`config.mk`:
```
export PLATFORM = ihp-sg13g2
export DESIGN_NAME = any1_branch_resolve
export DESIGN_NICKNAME = d
export VERILOG_FILES = /design/src/rtl/any1_pkg.sv /design/src/rtl/any1_br_stats.sv /design/src/rtl/any1_branch_resolve.sv
export SDC_FILE = /design/constraint.sdc
export NUM_CORES = 1
export LEC_CHECK = 0
export BUFFER_PORTS_ARGS = -buffer_cell sg13g2_buf_2
export CORE_UTILIZATION = 55
export DETAILED_ROUTE_END_ITERATION = 8
export GPL_ROUTABILITY_DRIVEN = 0
export HOLD_SLACK_MARGIN = 0.03
export PLACE_DENSITY = 0.86
export SLEW_MARGIN = 20
export SYNTH_ARGS = -nofsm -noshare
export SYNTH_HDL_FRONTEND = slang
export SYNTH_SLANG_ARGS = --single-unit
```
`constraint.sdc`:
```
create_clock -name clk_i -period 3.45 [get_ports clk_i]
set_clock_uncertainty 0.15 [all_clocks]
set_input_delay 0.345 -clock clk_i [delete_from_list [all_inputs] [get_ports clk_i]]
set_output_delay 0.345 -clock clk_i [all_outputs]
set_load 0.02 [all_outputs]
```
`src/rtl/any1_pkg.sv`:
```
`default_nettype none
// ============================================================================
// Module      : any1_pkg
// Description : Shared types for the any1 pipeline: branch-resolution state
//               encoding and the machine address type.
// Revision    : 1.0 - initial release
// ============================================================================
package any1_pkg;

  // Machine address width used by the shared Address type.
  localparam int ANY1_AWID = 32;

  typedef logic [ANY1_AWID-1:0] Address;

  // Branch resolution states: accept slots, hold a redirect, drain execute.
  typedef enum logic [1:0] {
    IDLE  = 2'd0,
    HOLD  = 2'd1,
    DRAIN = 2'd2
  } BrResState;

endpackage : any1_pkg
`default_nettype wire

```
`src/rtl/any1_br_stats.sv`:
```
`default_nettype none
// ============================================================================
// Module      : any1_br_stats
// Description : Free-running 32-bit counters of accepted branches and of
//               mispredictions. Counters wrap at 2^32.
// Ports       : clk_i, rst_i       - clock / synchronous active-high reset
//               br_inc, misp_inc   - one-cycle increment strobes
//               stat_br, stat_misp - registered counter values
// Revision    : 1.0 - initial release
// ============================================================================
module any1_br_stats
  import any1_pkg::*;
(
  input  logic        clk_i,
  input  logic        rst_i,
  input  logic        br_inc,
  input  logic        misp_inc,
  output logic [31:0] stat_br,
  output logic [31:0] stat_misp
);

  logic [31:0] br_cnt_d, br_cnt_q;
  logic [31:0] misp_cnt_d, misp_cnt_q;

  always_comb begin
    br_cnt_d   = br_cnt_q;
    misp_cnt_d = misp_cnt_q;
    if (br_inc)   br_cnt_d   = br_cnt_q + 32'd1;
    if (misp_inc) misp_cnt_d = misp_cnt_q + 32'd1;
  end

  always_ff @(posedge clk_i) begin
    if (rst_i) begin
      br_cnt_q   <= 32'd0;
      misp_cnt_q <= 32'd0;
    end else begin
      br_cnt_q   <= br_cnt_d;
      misp_cnt_q <= misp_cnt_d;
    end
  end

  assign stat_br   = br_cnt_q;
  assign stat_misp = misp_cnt_q;

endmodule : any1_br_stats
`default_nettype wire

```
`src/rtl/any1_branch_resolve.sv`:
```
`default_nettype none
// ============================================================================
// Module      : any1_branch_resolve
// Description : Branch resolution stage following the execute-stage branch
//               condition evaluator. Detects direction/target mispredictions,
//               raises a held fetch redirect with a one-cycle flush, stalls
//               execute for a fixed drain window, and emits a predictor
//               update pulse for every resolved branch.
// Config      : ANY1_BR_STATS_EN - when defined, adds stat_br / stat_misp
//               counter outputs (any1_br_stats instance).
// Ports       : clk_i, rst_i          - clock / synchronous active-high reset
//               ex_*                  - execute slot and prediction info
//               takb                  - evaluated branch outcome
//               ex_rdy                - stage can accept a slot (state decode)
//               redir_v/ip, redir_rdy - fetch redirect handshake
//               flush_o               - one-cycle younger-instruction flush
//               upd_v/ip/tk           - predictor update strobe and payload
//               stat_br, stat_misp    - counters (ANY1_BR_STATS_EN only)
// Revision    : 1.0 - initial release
// ============================================================================
module any1_branch_resolve
  import any1_pkg::*;
#(
  parameter int AWID         = 32,
  parameter int INSN_BYTES   = 4,
  parameter int FLUSH_CYCLES = 2
) (
  input  logic            clk_i,
  input  logic            rst_i,
  input  logic            ex_v,
  input  logic            ex_is_br,
  input  logic [AWID-1:0] ex_ip,
  input  logic [AWID-1:0] ex_tgt,
  input  logic            ex_pred_tk,
  input  logic [AWID-1:0] ex_pred_tgt,
  input  logic            takb,
  output logic            ex_rdy,
  output logic            redir_v,
  output logic [AWID-1:0] redir_ip,
  input  logic            redir_rdy,
  output logic            flush_o,
  output logic            upd_v,
  output logic [AWID-1:0] upd_ip,
  output logic            upd_tk
`ifdef ANY1_BR_STATS_EN
  ,
  output logic [31:0]     stat_br,
  output logic [31:0]     stat_misp
`endif
);

  // Drain counter must hold FLUSH_CYCLES; keep at least one bit when it is 0.
  localparam int CNT_W = (FLUSH_CYCLES < 1) ? 1 : $clog2(FLUSH_CYCLES + 1);

  BrResState       state_d, state_q;
  logic [CNT_W-1:0] cnt_d, cnt_q;
  logic [AWID-1:0] redir_ip_d, redir_ip_q;
  logic            flush_d, flush_q;
  logic            upd_v_d, upd_v_q;
  logic [AWID-1:0] upd_ip_d, upd_ip_q;
  logic            upd_tk_d, upd_tk_q;

  logic            accept;
  logic            misp;
  logic [AWID-1:0] fall_ip;
  logic [AWID-1:0] correct_ip;

  // Truncating add: the fall-through address wraps at 2^AWID.
  assign fall_ip    = ex_ip + AWID'(INSN_BYTES);
  assign correct_ip = takb ? ex_tgt : fall_ip;

  // Predicted target only matters when both prediction and outcome are taken.
  assign misp = (takb != ex_pred_tk) |
                (takb & ex_pred_tk & (ex_tgt != ex_pred_tgt));

  // ex_rdy is a pure state decode so upstream never sees a combinational
  // path from its own valid back to its ready.
  assign ex_rdy = (state_q == IDLE);
  assign accept = ex_v & ex_is_br & ex_rdy;

  always_comb begin
    state_d    = state_q;
    cnt_d      = cnt_q;
    redir_ip_d = redir_ip_q;
    flush_d    = 1'b0;
    upd_v_d    = accept;
    upd_ip_d   = upd_ip_q;
    upd_tk_d   = upd_tk_q;

    if (accept) begin
      upd_ip_d = ex_ip;
      upd_tk_d = takb;
    end

    case (state_q)
      IDLE: begin
        if (accept && misp) begin
          state_d    = HOLD;
          redir_ip_d = correct_ip;
          // Registered so the flush lands in the first HOLD cycle only.
          flush_d    = 1'b1;
        end
      end
      HOLD: begin
        if (redir_rdy) begin
          if (FLUSH_CYCLES == 0) begin
            state_d = IDLE;
          end else begin
            state_d = DRAIN;
            cnt_d   = CNT_W'(FLUSH_CYCLES);
          end
        end
      end
      DRAIN: begin
        // Leave on the 1->0 step; a zero count also exits defensively.
        if (cnt_q <= CNT_W'(1)) begin
          state_d = IDLE;
          cnt_d   = '0;
        end else begin
          cnt_d = cnt_q - CNT_W'(1);
        end
      end
      default: begin
        state_d = IDLE;
        cnt_d   = '0;
      end
    endcase
  end

  always_ff @(posedge clk_i) begin
    if (rst_i) begin
      state_q    <= IDLE;
      cnt_q      <= '0;
      redir_ip_q <= '0;
      flush_q    <= 1'b0;
      upd_v_q    <= 1'b0;
      upd_ip_q   <= '0;
      upd_tk_q   <= 1'b0;
    end else begin
      state_q    <= state_d;
      cnt_q      <= cnt_d;
      redir_ip_q <= redir_ip_d;
      flush_q    <= flush_d;
      upd_v_q    <= upd_v_d;
      upd_ip_q   <= upd_ip_d;
      upd_tk_q   <= upd_tk_d;
    end
  end

  assign redir_v  = (state_q == HOLD);
  assign redir_ip = redir_ip_q;
  assign flush_o  = flush_q;
  assign upd_v    = upd_v_q;
  assign upd_ip   = upd_ip_q;
  assign upd_tk   = upd_tk_q;

`ifdef ANY1_BR_STATS_EN
  any1_br_stats u_stats (
    .clk_i     (clk_i),
    .rst_i     (rst_i),
    .br_inc    (accept),
    .misp_inc  (accept & misp),
    .stat_br   (stat_br),
    .stat_misp (stat_misp)
  );
`endif

endmodule : any1_branch_resolve
`default_nettype wire
```
==> results of run 1 <==
-- cell type report --
| cell class | count | area, sq um |
|---|---|---|
| Clock buffer | 17 | 392 |
| Timing Repair Buffer | 224 | 1950 |
| Tie cell | 71 | 515 |
| Fill cell | 733 | 4180 |
| Inverter | 11 | 59.9 |
| Sequential cell | 71 | 3480 |
| Clock inverter | 9 | 49.0 |
| Multi-Input combinational cell | 415 | 4120 |
-- cell families after synthesis --
group | Yosys count
simple gates | 233
other cells | 1
compound gates | 128
flops | 71
buf+inv | 62
mux | 6
xor+xnor | 48
-- registers in the layout, indices dropped and copies added (netlist names) --
name / count
state_q: 2
redir_ip: 32
upd_ip: 32
upd_tk: 1
cnt_q: 2
flush_o: 1
upd_v: 1
-- per-stage QoR --
step                hold slack [ps]  area, sq um  utilization (%)  setup slack, ps  cells
finish                         50.9        10600             71.6             1370    818
global placement                136        10100             68.4             1310    790
CTS                            38.7        10500             71.4             1400    816
global route                   34.9        10600             71.6             1190    818
detailed placement              142        10100             68.4             1250    790
floorplan                       128         8760                -             1850    619
-- synth_stat cells --
cell type    n  area (sq um)
buf_4        5          72.6
buf_1       25           181
nor4_1      13           142
nor3_1      14           127
nand2_1    101           733
inv_1       11          59.9
o21ai_1     47           426
a22oi_1      4          43.4
mux2_1       6           109
and2_1       1          9.07
buf_8       10           236
or2_1        1          9.07
or3_2        2          29.0
or4_1        2          29.0
nor3_2       1          16.3
xor2_1       9           131
or4_2        1          16.3
dfrbpq_1    71          3480
a21oi_1     65           590
and3_1       3          38.1
nor2_1       8          58.1
and4_1       5          72.6
nor4_2       3          65.3
xnor2_1     39           566
a221oi_1     6          87.1
buf_2       11          99.8
nand3b_1     2          25.4
nand3_1     37           336
nor2b_1     20           181
tiehi        1          7.26
a21o_1       5          63.5
nand4_1     14           152
a21oi_2      1          14.5
nand2b_1     5          45.4
-- worst max-delay path by stage --
| stage | endpoint | slack [ps] | cells past startpoint |
|---|---|---|---|
| global route | redir_ip[17] | 1190 | 9 |
| global placement | redir_ip[30] | 1310 | 8 |
| finish | redir_ip[6] | 1370 | 9 |
| floorplan | redir_ip[30] | 1850 | 9 |
| CTS | redir_ip[12] | 1400 | 9 |
| detailed placement | redir_ip[12] | 1250 | 9 |
-- power by group through the flow --
| stage | clock [mW] | sequential (mW) | combinational [mW] |
|---|---|---|---|
| floorplan | 0 | 1.20 | 0.124 |
| global placement | 0 | 1.18 | 0.251 |
| detailed placement | 0 | 1.18 | 0.258 |
| CTS | 0.604 | 1.17 | 0.258 |
| global route | 0.645 | 1.17 | 0.287 |
| finish | 0.597 | 1.17 | 0.263 |
-- critical path: stages, from the launching register on --
cell and delay (ps):
dfrbpq_1 220, nor2_1 160, nand3_1 410, a21oi_2 210
buf_1 160, buf_1 140, buf_1 130, buf_1 160
nand3_1 100, a21oi_1 100
-- what timing repair did --
action	4_1_cts	5_1_grt
setup buffers	0	0
endpoints found under the hold margin	0	2
hold buffers	0	2
-- layer usage --
metal	wire length [microns]	share of wire, %	GRT usage, %
Metal2	11800	54	31.5
Metal3	8620	40	16.4
Metal4	1410	6.5	1.03
Metal5	0	0	0
==> qor.txt, run 1 <==
Worst Setup Start Kind -> register
vias in the first global route -> 4794
grt ovf -> 0
core area -> 14700 sq um
input/output buffers -> 171
CTS sink count -> 71
setup_tns -> 0 ps
# Taps -> 0
antenna violations before repair -> 0
compound-cell area share of the yosys netlist -> 14.8%
hpwl dp -> 18400 microns
CTS tree -> done
proportion of synthesized area in mux cells -> 1.32%
crit path time final -> 2080 ps
Die Y-Extent -> 157 microns
# DRC -> 0
Initial Util -> 55.9%
largest net degree at the start of global routing -> 17
Sw Ratio -> 20.1%
register area share after synthesis -> 42.2%
Crit. End Element -> register
first-pass GRT wire length -> 32700 microns
sw power -> 0.409 mW
fraction of layout cells with a size suffix above 1 -> 24.0%
worst vdd ir -> 0.00387 V
via count -> 4821
routed wire length per instance -> 26.6 microns
worst path arrival time -> 2130 ps
worst-margin pin slew -> 437 ps
final setup fails -> 0
Hold Startpoint -> ex_ip[31]
reg-to-reg endpoint -> redir_ip[6]
Max-Cap Viols -> 0
Tot Pwr -> 2.03 mW
vias per cell -> 5.89
PwrDens -> 192 nW/um^2
Post-Syn Area -> 8250 sq um
Int Pwr -> 1.62 mW
fin. max-slew vios -> 0
Critical Path Start -> state_q[1]
Max clock buf depth -> 2
period utilization -> 60.3%
drt total wl -> 21800 microns
antenna cells -> 0
die area -> 24800 sq um
Warnings, synthesis -> 1
fin nets -> 914
Area growth syn-to-layout -> 28.0%
Comb pwr share -> 12.9%
DR iter-0 viols -> 462
WS Path Type -> register to register
Seq pwr share -> 57.7%
hold crit path type -> input port to register
most frequent cells in the layout -> buf_2 (171), nand2_1 (101), dfrbpq_1 (71), tiehi (71), a21oi_1 (65)
Clk pwr share -> 29.4%
DR pass1 iterations -> 4
f_max -> 481 MHz
Synth Register Bits -> 71
Hold Crit Endpoint -> upd_ip[31]
Leak -> 318 nW
CTS buffer count -> 17
clock-pin slew on the worst setup and hold paths -> 30 ps
Worst Reg-to-Reg Cells -> 9
main combinational cell family by area after synthesis -> simple AND/OR/NAND/NOR gates
unrepaired setup endpoints after global routing -> no
H-Tree Depth -> 4
crit-path max FO -> 8
CTS resizes -> 0
Mean Syn Cell Area -> 15.0 sq um
flop2flop setup slack -> 1370 ps
total track usage -> 11.8%
Simple-Gate Fraction of Synth Area -> 25.3%
max-fanout violation count -> 1
most common cell after layout, fill and taps aside -> buf_2
Worst Hold Depth -> 3
Gate Count Post-Synth -> 549
XOR/XNOR share of the synthesized area -> 8.45%
worst slew margin relative to its limit -> 82.6%
Top Ports -> 172
worst endpoint required time -> 3500 ps
failing checks -> max-fanout violations
R2R Path Start -> state_q[1]
CTS root buf -> buf_4
ANT nets after route -> 0
final hold violation count -> 0
synth unique cells -> 34
run status -> finished with violations
Rows -> 32
later-pin clock latency in the skew report -> 330 ps
die width -> 157 microns
Power figures use the tool's default switching activity.
==> run 2, diff against run 1 <==
--- a/config.mk
+++ b/config.mk
@@ -5,12 +5,13 @@
 export SDC_FILE = /design/constraint.sdc
 export NUM_CORES = 1
 export LEC_CHECK = 0
+export ABC_AREA = 1
 export BUFFER_PORTS_ARGS = -buffer_cell sg13g2_buf_2
-export CORE_UTILIZATION = 55
+export CORE_UTILIZATION = 51
 export DETAILED_ROUTE_END_ITERATION = 8
 export GPL_ROUTABILITY_DRIVEN = 0
 export HOLD_SLACK_MARGIN = 0.03
-export PLACE_DENSITY = 0.86
+export PLACE_DENSITY = 0.83
 export SLEW_MARGIN = 20
 export SYNTH_ARGS = -nofsm -noshare
 export SYNTH_HDL_FRONTEND = slang
==> constraint.sdc (replaced) <==
create_clock -name clk_i -period 2 [get_ports clk_i]
set_clock_uncertainty 0.15 [all_clocks]
set_input_delay 0.2 -clock clk_i [delete_from_list [all_inputs] [get_ports clk_i]]
set_output_delay 0.2 -clock clk_i [all_outputs]
set_load 0.02 [all_outputs]
==> run 2 against run 1 <==
- the run ends with max-fanout violations, negative setup slack unresolved
- combinational power increased by 120%
- register-to-register slack lost 1200 ps
- clock power increased by 74%
- routed wire length grew 20%
- non-clock buffer count grew 130
- sequential share of layout area down 3.0 points
- via count rose by 14%
- flip-flop and latch count is the same
- first-iteration DRC count rose by 10%
- core utilization is 12 points higher
- count of clock-buffer cells in the layout is the same
- critical path type is now input port to register
- critical endpoint is now redir_ip[10]
==> qor.txt, run 2 <==
routed wire length per instance -> 28.3 microns (+6.2%)
Warnings, synthesis -> 1 (unchanged)
fraction of layout cells with a size suffix above 1 -> 24.5% (+0.50 points)
most common cell after layout, fill and taps aside -> buf_2
max-fanout violation count -> 1 (unchanged)
wl on Metal2 -> 12300 microns (+4.5%)
die width -> 154 microns (-2.1%)
DR iter-0 viols -> 510 (+10%)
Post-Syn Area -> 7240 sq um (-12%)
vias per cell -> 5.95 (+0.89%)
top-count cell post-synth -> a21oi_1
Gate Count Post-Synth -> 507 (-7.7%)
ANT nets after route -> 0 (unchanged)
grt ovf -> 0 (unchanged)
Comb pwr share -> 15.9% (+3.0 points)
H-Tree Depth -> 4 (unchanged)
worst path arrival time -> 2270 ps (+140 ps)
CTS sink count -> 71 (unchanged)
most frequent cells in the layout -> buf_2 (181), buf_1 (104), a21oi_1 (88), o21ai_1 (76)
Area contributors post-synth -> dfrbpq_1 (48%), a21oi_1 (12%), o21ai_1 (9.5%), inv_1 (4.9%), nand2_1 (4.8%)
crit-path max FO -> 3 (-5)
total track usage -> 14.7% (+2.9 points)
synth unique cells -> 24 (-29%)
via count -> 5518 (+14%)
clock-pin slew on the worst setup and hold paths -> 40 ps (about the same)
Synth Register Bits -> 71 (unchanged)
worst vdd ir -> 0.00712 V (+84%)
Rows -> 31 (-3.1%)
Tot Pwr -> 3.68 mW (+81%)
DR pass1 iterations -> 5 (+1)
run status -> finished with violations
Area growth syn-to-layout -> 60.5%
CTS buffer count -> 17 (unchanged)
later-pin clock latency in the skew report -> 330 ps (about the same)
CTS tree -> done
WL Metal3 -> 9710 microns (+13%)
Metal4 routed WL -> 4200 microns (+200%)
unrepaired setup endpoints after global routing -> yes
first-pass GRT wire length -> 38300 microns (+17%)
Max clock buf depth -> 2 (unchanged)
worst slew margin relative to its limit -> 87.7% (+5.2 points)
# DRC -> 0 (unchanged)
final setup margin -> -222 ps (-1590 ps)
# Taps -> 0 (unchanged)
largest net degree at the start of global routing -> 17 (unchanged)
vias in the first global route -> 5274 (+10%)
drt total wl -> 26300 microns (+20%)
Final Util -> 83.7% (+12 points)
antenna cells -> 0 (unchanged)
failing checks -> max-fanout violations, negative setup slack
Die Y-Extent -> 154 microns (-2.1%)
commonest cells in the synthesized netlist -> a21oi_1 (93), o21ai_1 (76), dfrbpq_1 (71), inv_1 (65), nand2_1 (48)
Sw Ratio -> 21.2% (+1.1 points)
fin. max-slew vios -> 0 (unchanged)
Top Ports -> 172 (unchanged)
core area -> 13900 sq um (-5.8%)
Int Pwr -> 2.90 mW (+79%)
die area -> 23800 sq um (-4.1%)
hpwl dp -> 17500 microns (-4.8%)
dominant cell type by area after synthesis -> dfrbpq_1
fin nets -> 1024 (+12%)
final hold violation count -> 0 (unchanged)
Mean Syn Cell Area -> 14.3 sq um (-4.9%)
Initial Util -> 52.1% (-3.8 points)
WS Path Type -> input port to register
f_max -> 450 MHz
input/output buffers -> 171 (unchanged)
final setup fails -> 11 (+11)
Clk pwr share -> 28.2% (-1.2 points)
Max-Cap Viols -> 0 (unchanged)
PwrDens -> 317 nW/um^2 (+65%)
Crit. End Element -> register
period utilization -> 111%
Synth Flop Type -> dfrbpq_1
register area share after synthesis -> 48.0% (+5.9 points)
Worst Setup Start Kind -> input port
hold crit path type -> input port to register
antenna violations before repair -> 0 (unchanged)
crit path time final -> 2220 ps
sw power -> 0.781 mW (+91%)
worst endpoint required time -> 2050 ps (-1450 ps)
Seq pwr share -> 55.9% (-1.8 points)
Leak -> 242 nW (-24%)
CTS root buf -> buf_4
worst-margin pin slew -> 308 ps (-129 ps)
top cell type's share of synthesized area -> 48.0% (+5.9 points)
run 2: cell types whose count changed in the layout (fill, tap and decap cells not counted), sizes merged, moves of 11 or more:
cell	delta
nor2b	-16
nor4	-11
a21oi	+27
o21ai	+29
buf	+69
nand2	-51
dlygate4sd3	+61
inv	+55
xnor2	-23
nand3	-23
nor2	+19
run 2: logic make-up (layout without fill, tap and decap cells):
| kind of cell | count (synthesis) | count (layout) | share of synthesized area (%) |
|---|---|---|---|
| flip-flops | 71 | 71 | 48.0 |
| AO/OA/AOI/OAI | 184 | 184 | 23.7 |
| other | 1 | 71 | 0.100 |
| buffers and inverters | 95 | 446 | 7.99 |
| XOR/XNOR | 21 | 21 | 4.21 |
| AND/OR/NAND/NOR | 135 | 135 | 16.0 |
run 2: layout make-up:
type                       count  area, sq um
clock buffer                  17          392
clock inverter                 9         49.0
sequential                    71         3480
fill                         524         2260
tie                           71          515
inverter                      66          368
timing repair buffer         354         3590
multi-input combinational    340         3240
run 2: timing repair:
item	4_1_cts	5_1_grt
hold buffers	63	0
setup buffers	58	28
resized for setup	4	26
pin swaps	2	18
endpoints found under the setup margin	3	22
hold endpoints to repair	63	0
run 2: power by group through the flow:
stage | combinational (mW) | clock, mW | sequential (mW)
2_1_floorplan | 0.180 | 0 | 2.12
3_3_place_gp | 0.445 | 0 | 2.07
3_5_place_dp | 0.456 | 0 | 2.07
4_1_cts | 0.547 | 1.04 | 2.06
5_1_grt | 0.627 | 1.11 | 2.06
6_report | 0.585 | 1.04 | 2.06
run 2: path summary, 6_finish.rpt:
check                                   from           end  slack (ps)  cells past startpoint
worst min register to register  redir_ip[28]  redir_ip[28]         160                      2
worst max-delay path                ex_ip[2]  redir_ip[10]        -220                     25
worst min-delay path              ex_tgt[26]  redir_ip[26]          50                      4
worst max register to register    state_q[1]    upd_ip[13]         210                      8
run 2: metrics by stage:
| step | setup WS [ps] | hold WS (ps) | instances | area [sq um] | setup TNS (ps) |
|---|---|---|---|---|---|
| detailed placement | -379 | 147 | 786 | 9610 | -2850 |
| CTS | -4.13 | 31.7 | 933 | 11600 | -4.13 |
| global route | -334 | 41.0 | 928 | 11600 | -2970 |
| global placement | -231 | 142 | 785 | 9610 | -1620 |
| floorplan | -392 | 135 | 577 | 7750 | -2530 |
| finish | -222 | 51.7 | 928 | 11600 | -1530 |
run 2: routing by layer:
| layer | vias up | part of all wire, % | global-route usage [%] |
|---|---|---|---|
| Metal1 | 2532 | - | - |
| Metal2 | 2515 | 47 | 38.2 |
| Metal3 | 459 | 37 | 19.0 |
| Metal4 | 12 | 16 | 4.46 |
| Metal5 | - | 0.22 | 0.0898 |
run 2: critical path, stage by stage:
cell and delay (ps):
buf_16 50, nand2_2 60, nor3_2 120, nand4_1 170
buf_1 110, buf_1 70, buf_1 90, buf_1 90
buf_1 70, buf_1 60, buf_1 70, buf_1 60
buf_1 70, buf_1 70, buf_1 60, buf_1 60
buf_1 70, buf_1 60, buf_1 60, buf_2 70
buf_2 80, buf_8 80, o21ai_1 130, nand3_1 140
a21oi_1 100
==> run 3, diff against run 2 <==
--- a/config.mk
+++ b/config.mk
@@ -7,11 +7,11 @@
 export LEC_CHECK = 0
 export ABC_AREA = 1
 export BUFFER_PORTS_ARGS = -buffer_cell sg13g2_buf_2
-export CORE_UTILIZATION = 51
+export CORE_UTILIZATION = 50
 export DETAILED_ROUTE_END_ITERATION = 8
 export GPL_ROUTABILITY_DRIVEN = 0
 export HOLD_SLACK_MARGIN = 0.03
-export PLACE_DENSITY = 0.83
+export PLACE_DENSITY = 0.81
 export SLEW_MARGIN = 20
 export SYNTH_ARGS = -nofsm -noshare
 export SYNTH_HDL_FRONTEND = slang
==> constraint.sdc (replaced) <==
create_clock -name clk_i -period 2 [get_ports clk_i]
set_clock_uncertainty 0.15 [all_clocks]
set_input_delay 0 -clock clk_i [delete_from_list [all_inputs] [get_ports clk_i]]
set_output_delay 0 -clock clk_i [all_outputs]
set_load 0.02 [all_outputs]
==> run 3 against run 2 <==
- the run still ends with max-fanout violations, negative setup slack unresolved
- clock power about the same
- global-route usage decreased by 1.3 points
- core utilization decreased by 0.55 points
- largest cell class unchanged
- largest power group unchanged
- highest routed layer unchanged
==> qor.txt, run 3 (same netlist as run 2, synthesis figures left out) <==
R2R Path Start -> state_q[1]
DR pass1 iterations -> 5 (unchanged)
die width -> 155 microns (+0.77%)
DR iter-0 viols -> 679 (+33%)
Final Util -> 83.1% (-0.55 points)
first-pass GRT wire length -> 35800 microns (-6.6%)
# DRC -> 0 (unchanged)
Most common cell on crit path -> nor3_2
fillers -> 493 (-5.9%)
Die Y-Extent -> 155 microns (+0.77%)
Max-Cap Viols -> 0 (unchanged)
total track usage -> 13.4% (-1.3 points)
cell chain of the critical path -> buf_2, inv_2, nor3_2, nand4_1, nor3_2, nand4_1, buf_2, nor3_2, nand4_1, nor3_2, buf_1, nand2_1, xnor2_1, o21ai_1, a21oi_1, dlygate4sd3_1
Max clock buf depth -> 2 (unchanged)
CTS root buf -> buf_4
CTS tree -> done
worst slew margin relative to its limit -> 86.8% (-0.91 points)
# Taps -> 0 (unchanged)
antenna cells -> 0 (unchanged)
vias per cell -> 6.12 (+2.9%)
largest net degree at the start of global routing -> 17 (unchanged)
critical path's top delay family -> simple AND/OR/NAND/NOR gates
max-fanout violation count -> 1 (unchanged)
most common cell after layout, fill and taps aside -> buf_2
Placed Instance Area -> 9510 sq um (-1.1%)
worst vdd ir -> 0.00631 V (-11%)
fraction of layout cells with a size suffix above 1 -> 23.6% (-0.83 points)
Area growth syn-to-layout -> 61.4%
CTS sink count -> 71 (unchanged)
period utilization -> 107% (-3.9 points)
fin area -> 11700 sq um (+0.55%)
worst-margin pin slew -> 330 ps (+22.7 ps)
worst path arrival time -> 2210 ps (-60 ps)
Critical Path Start -> ex_ip[4]
run status -> finished with violations
H-Tree Depth -> 4 (unchanged)
crit path time final -> 2140 ps (-77.4 ps)
final setup fails -> 13 (+2)
f_max -> 466 MHz (+3.6%)
Hold Startpoint -> ex_is_br
die area -> 24100 sq um (+1.5%)
crit-path max FO -> 3 (unchanged)
vias in the first global route -> 5034 (-4.6%)
Rows -> 31 (unchanged)
fin nets -> 1010 (-1.4%)
worst endpoint required time -> 2060 ps (about the same)
WS Path Type -> input port to register
final hold violation count -> 0 (unchanged)
core area -> 14100 sq um (+1.2%)
grt ovf -> 0 (unchanged)
antenna violations before repair -> 0 (unchanged)
Metal2 usage -> 35.9% (-2.3 points)
slowest library cell on the worst path -> dlygate4sd3_1
input/output buffers -> 171 (unchanged)
unrepaired setup endpoints after global routing -> yes
clock-pin slew on the worst setup and hold paths -> 30 ps (about the same)
hpwl dp -> 17400 microns (-0.39%)
Leak -> 259 nW (+7.0%)
hold crit path type -> input port to register
later-pin clock latency in the skew report -> 330 ps (about the same)
CTS buffer count -> 17 (unchanged)
flop2flop setup slack -> 110 ps (-100 ps)
fin. max-slew vios -> 0 (unchanged)
Crit. End Element -> register
PwrDens -> 317 nW/um^2 (about the same)
failing checks -> max-fanout violations, negative setup slack
Most Crowded Layer GR -> Metal2
via count -> 5595 (+1.4%)
Metal3 usage -> 18.1% (-0.85 points)
Buf+Inv Stages, Crit Path -> 5 (-14)
Metal4 GRT Util -> 1.74% (-2.7 points)
drt total wl -> 26800 microns (+2.2%)
Initial Util -> 51.5% (-0.63 points)
Top Ports -> 172 (unchanged)
final setup margin -> -145 ps (+77.4 ps)
ANT nets after route -> 0 (unchanged)
routed wire length per instance -> 29.3 microns (+3.8%)
CP peak stage delay -> 380 ps (+210 ps)
most frequent cells in the layout -> buf_2 (178), a21oi_1 (90), dlygate4sd3_1 (89), o21ai_1 (76), inv_1 (72)
Worst Setup Start Kind -> input port
## run 3: cell count changes in the layout (fill, tap and decap cells not counted), moves of 3 or more
cell           before  now
buf_1             104   68
buf_2             181  178
buf_8              21   17
dlygate4sd3_1      63   89
## run 3: power breakdown
part	switching (mW)	total, mW	internal, mW
sequential	0.0328	2.06	2.03
combinational	0.329	0.612	0.283
clock	0.417	1.03	0.616
total	0.780	3.70	2.92
## run 3: timing repair
item                                   in CTS  in global routing
endpoints found under the hold margin      69                  2
gates resized for setup                     0                 24
hold buffers                               88                  2
setup endpoints to repair                   0                 18
setup buffers                               0                 21
## run 3: worst paths after layout
kind,end,cells past startpoint
setup reg to reg,redir_ip[5],9
setup / recovery,redir_ip[22],16
hold / removal,redir_ip[21],8
hold reg to reg,redir_ip[27],2
## run 3: cell type report
| type | count | area (sq um) | share of cell area (%) |
|---|---|---|---|
| repair buffers | 340 | 3670 | 31.4 |
| clock buffers | 17 | 392 | 3.35 |
| tie cells | 71 | 515 | 4.41 |
| flip-flops and latches | 71 | 3480 | 29.7 |
| clock inverters | 9 | 49.0 | 0.419 |
| inverters | 66 | 365 | 3.12 |
| multi-input cells | 340 | 3220 | 27.5 |
## run 3: layer usage
| metal | wire (microns) | up-vias |
|---|---|---|
| Metal2 | 13000 | 2600 |
| Metal4 | 3440 | 14 |
| Metal3 | 10300 | 478 |
| Metal1 | - | 2503 |
| Metal5 | 37 | - |
## run 3: worst reg2reg max path: stages, from the launching register on
cell	delay, ps
dfrbpq_1	210
nor2_1	110
nor2b_2	180
o21ai_1	70
nor2_1	120
buf_2	160
buf_2	160
o21ai_1	90
a21oi_1	100
dlygate4sd3_1	420
## run 3: through the flow
stage / setup slack (ps) / power, mW / instances / TNS, ps / hold slack, ps
5_1_grt: -286 / 3.82 / 914 / -2970 / 42.5
6_report: -145 / 3.70 / 914 / -1100 / 44.5
3_3_place_gp: -77.9 / 2.51 / 777 / -320 / 20.5
2_1_floorplan: -192 / 2.30 / 577 / -951 / -50.5
3_5_place_dp: -214 / 2.52 / 777 / -1230 / 24.3
4_1_cts: 12.9 / 3.65 / 891 / 0 / 30.8
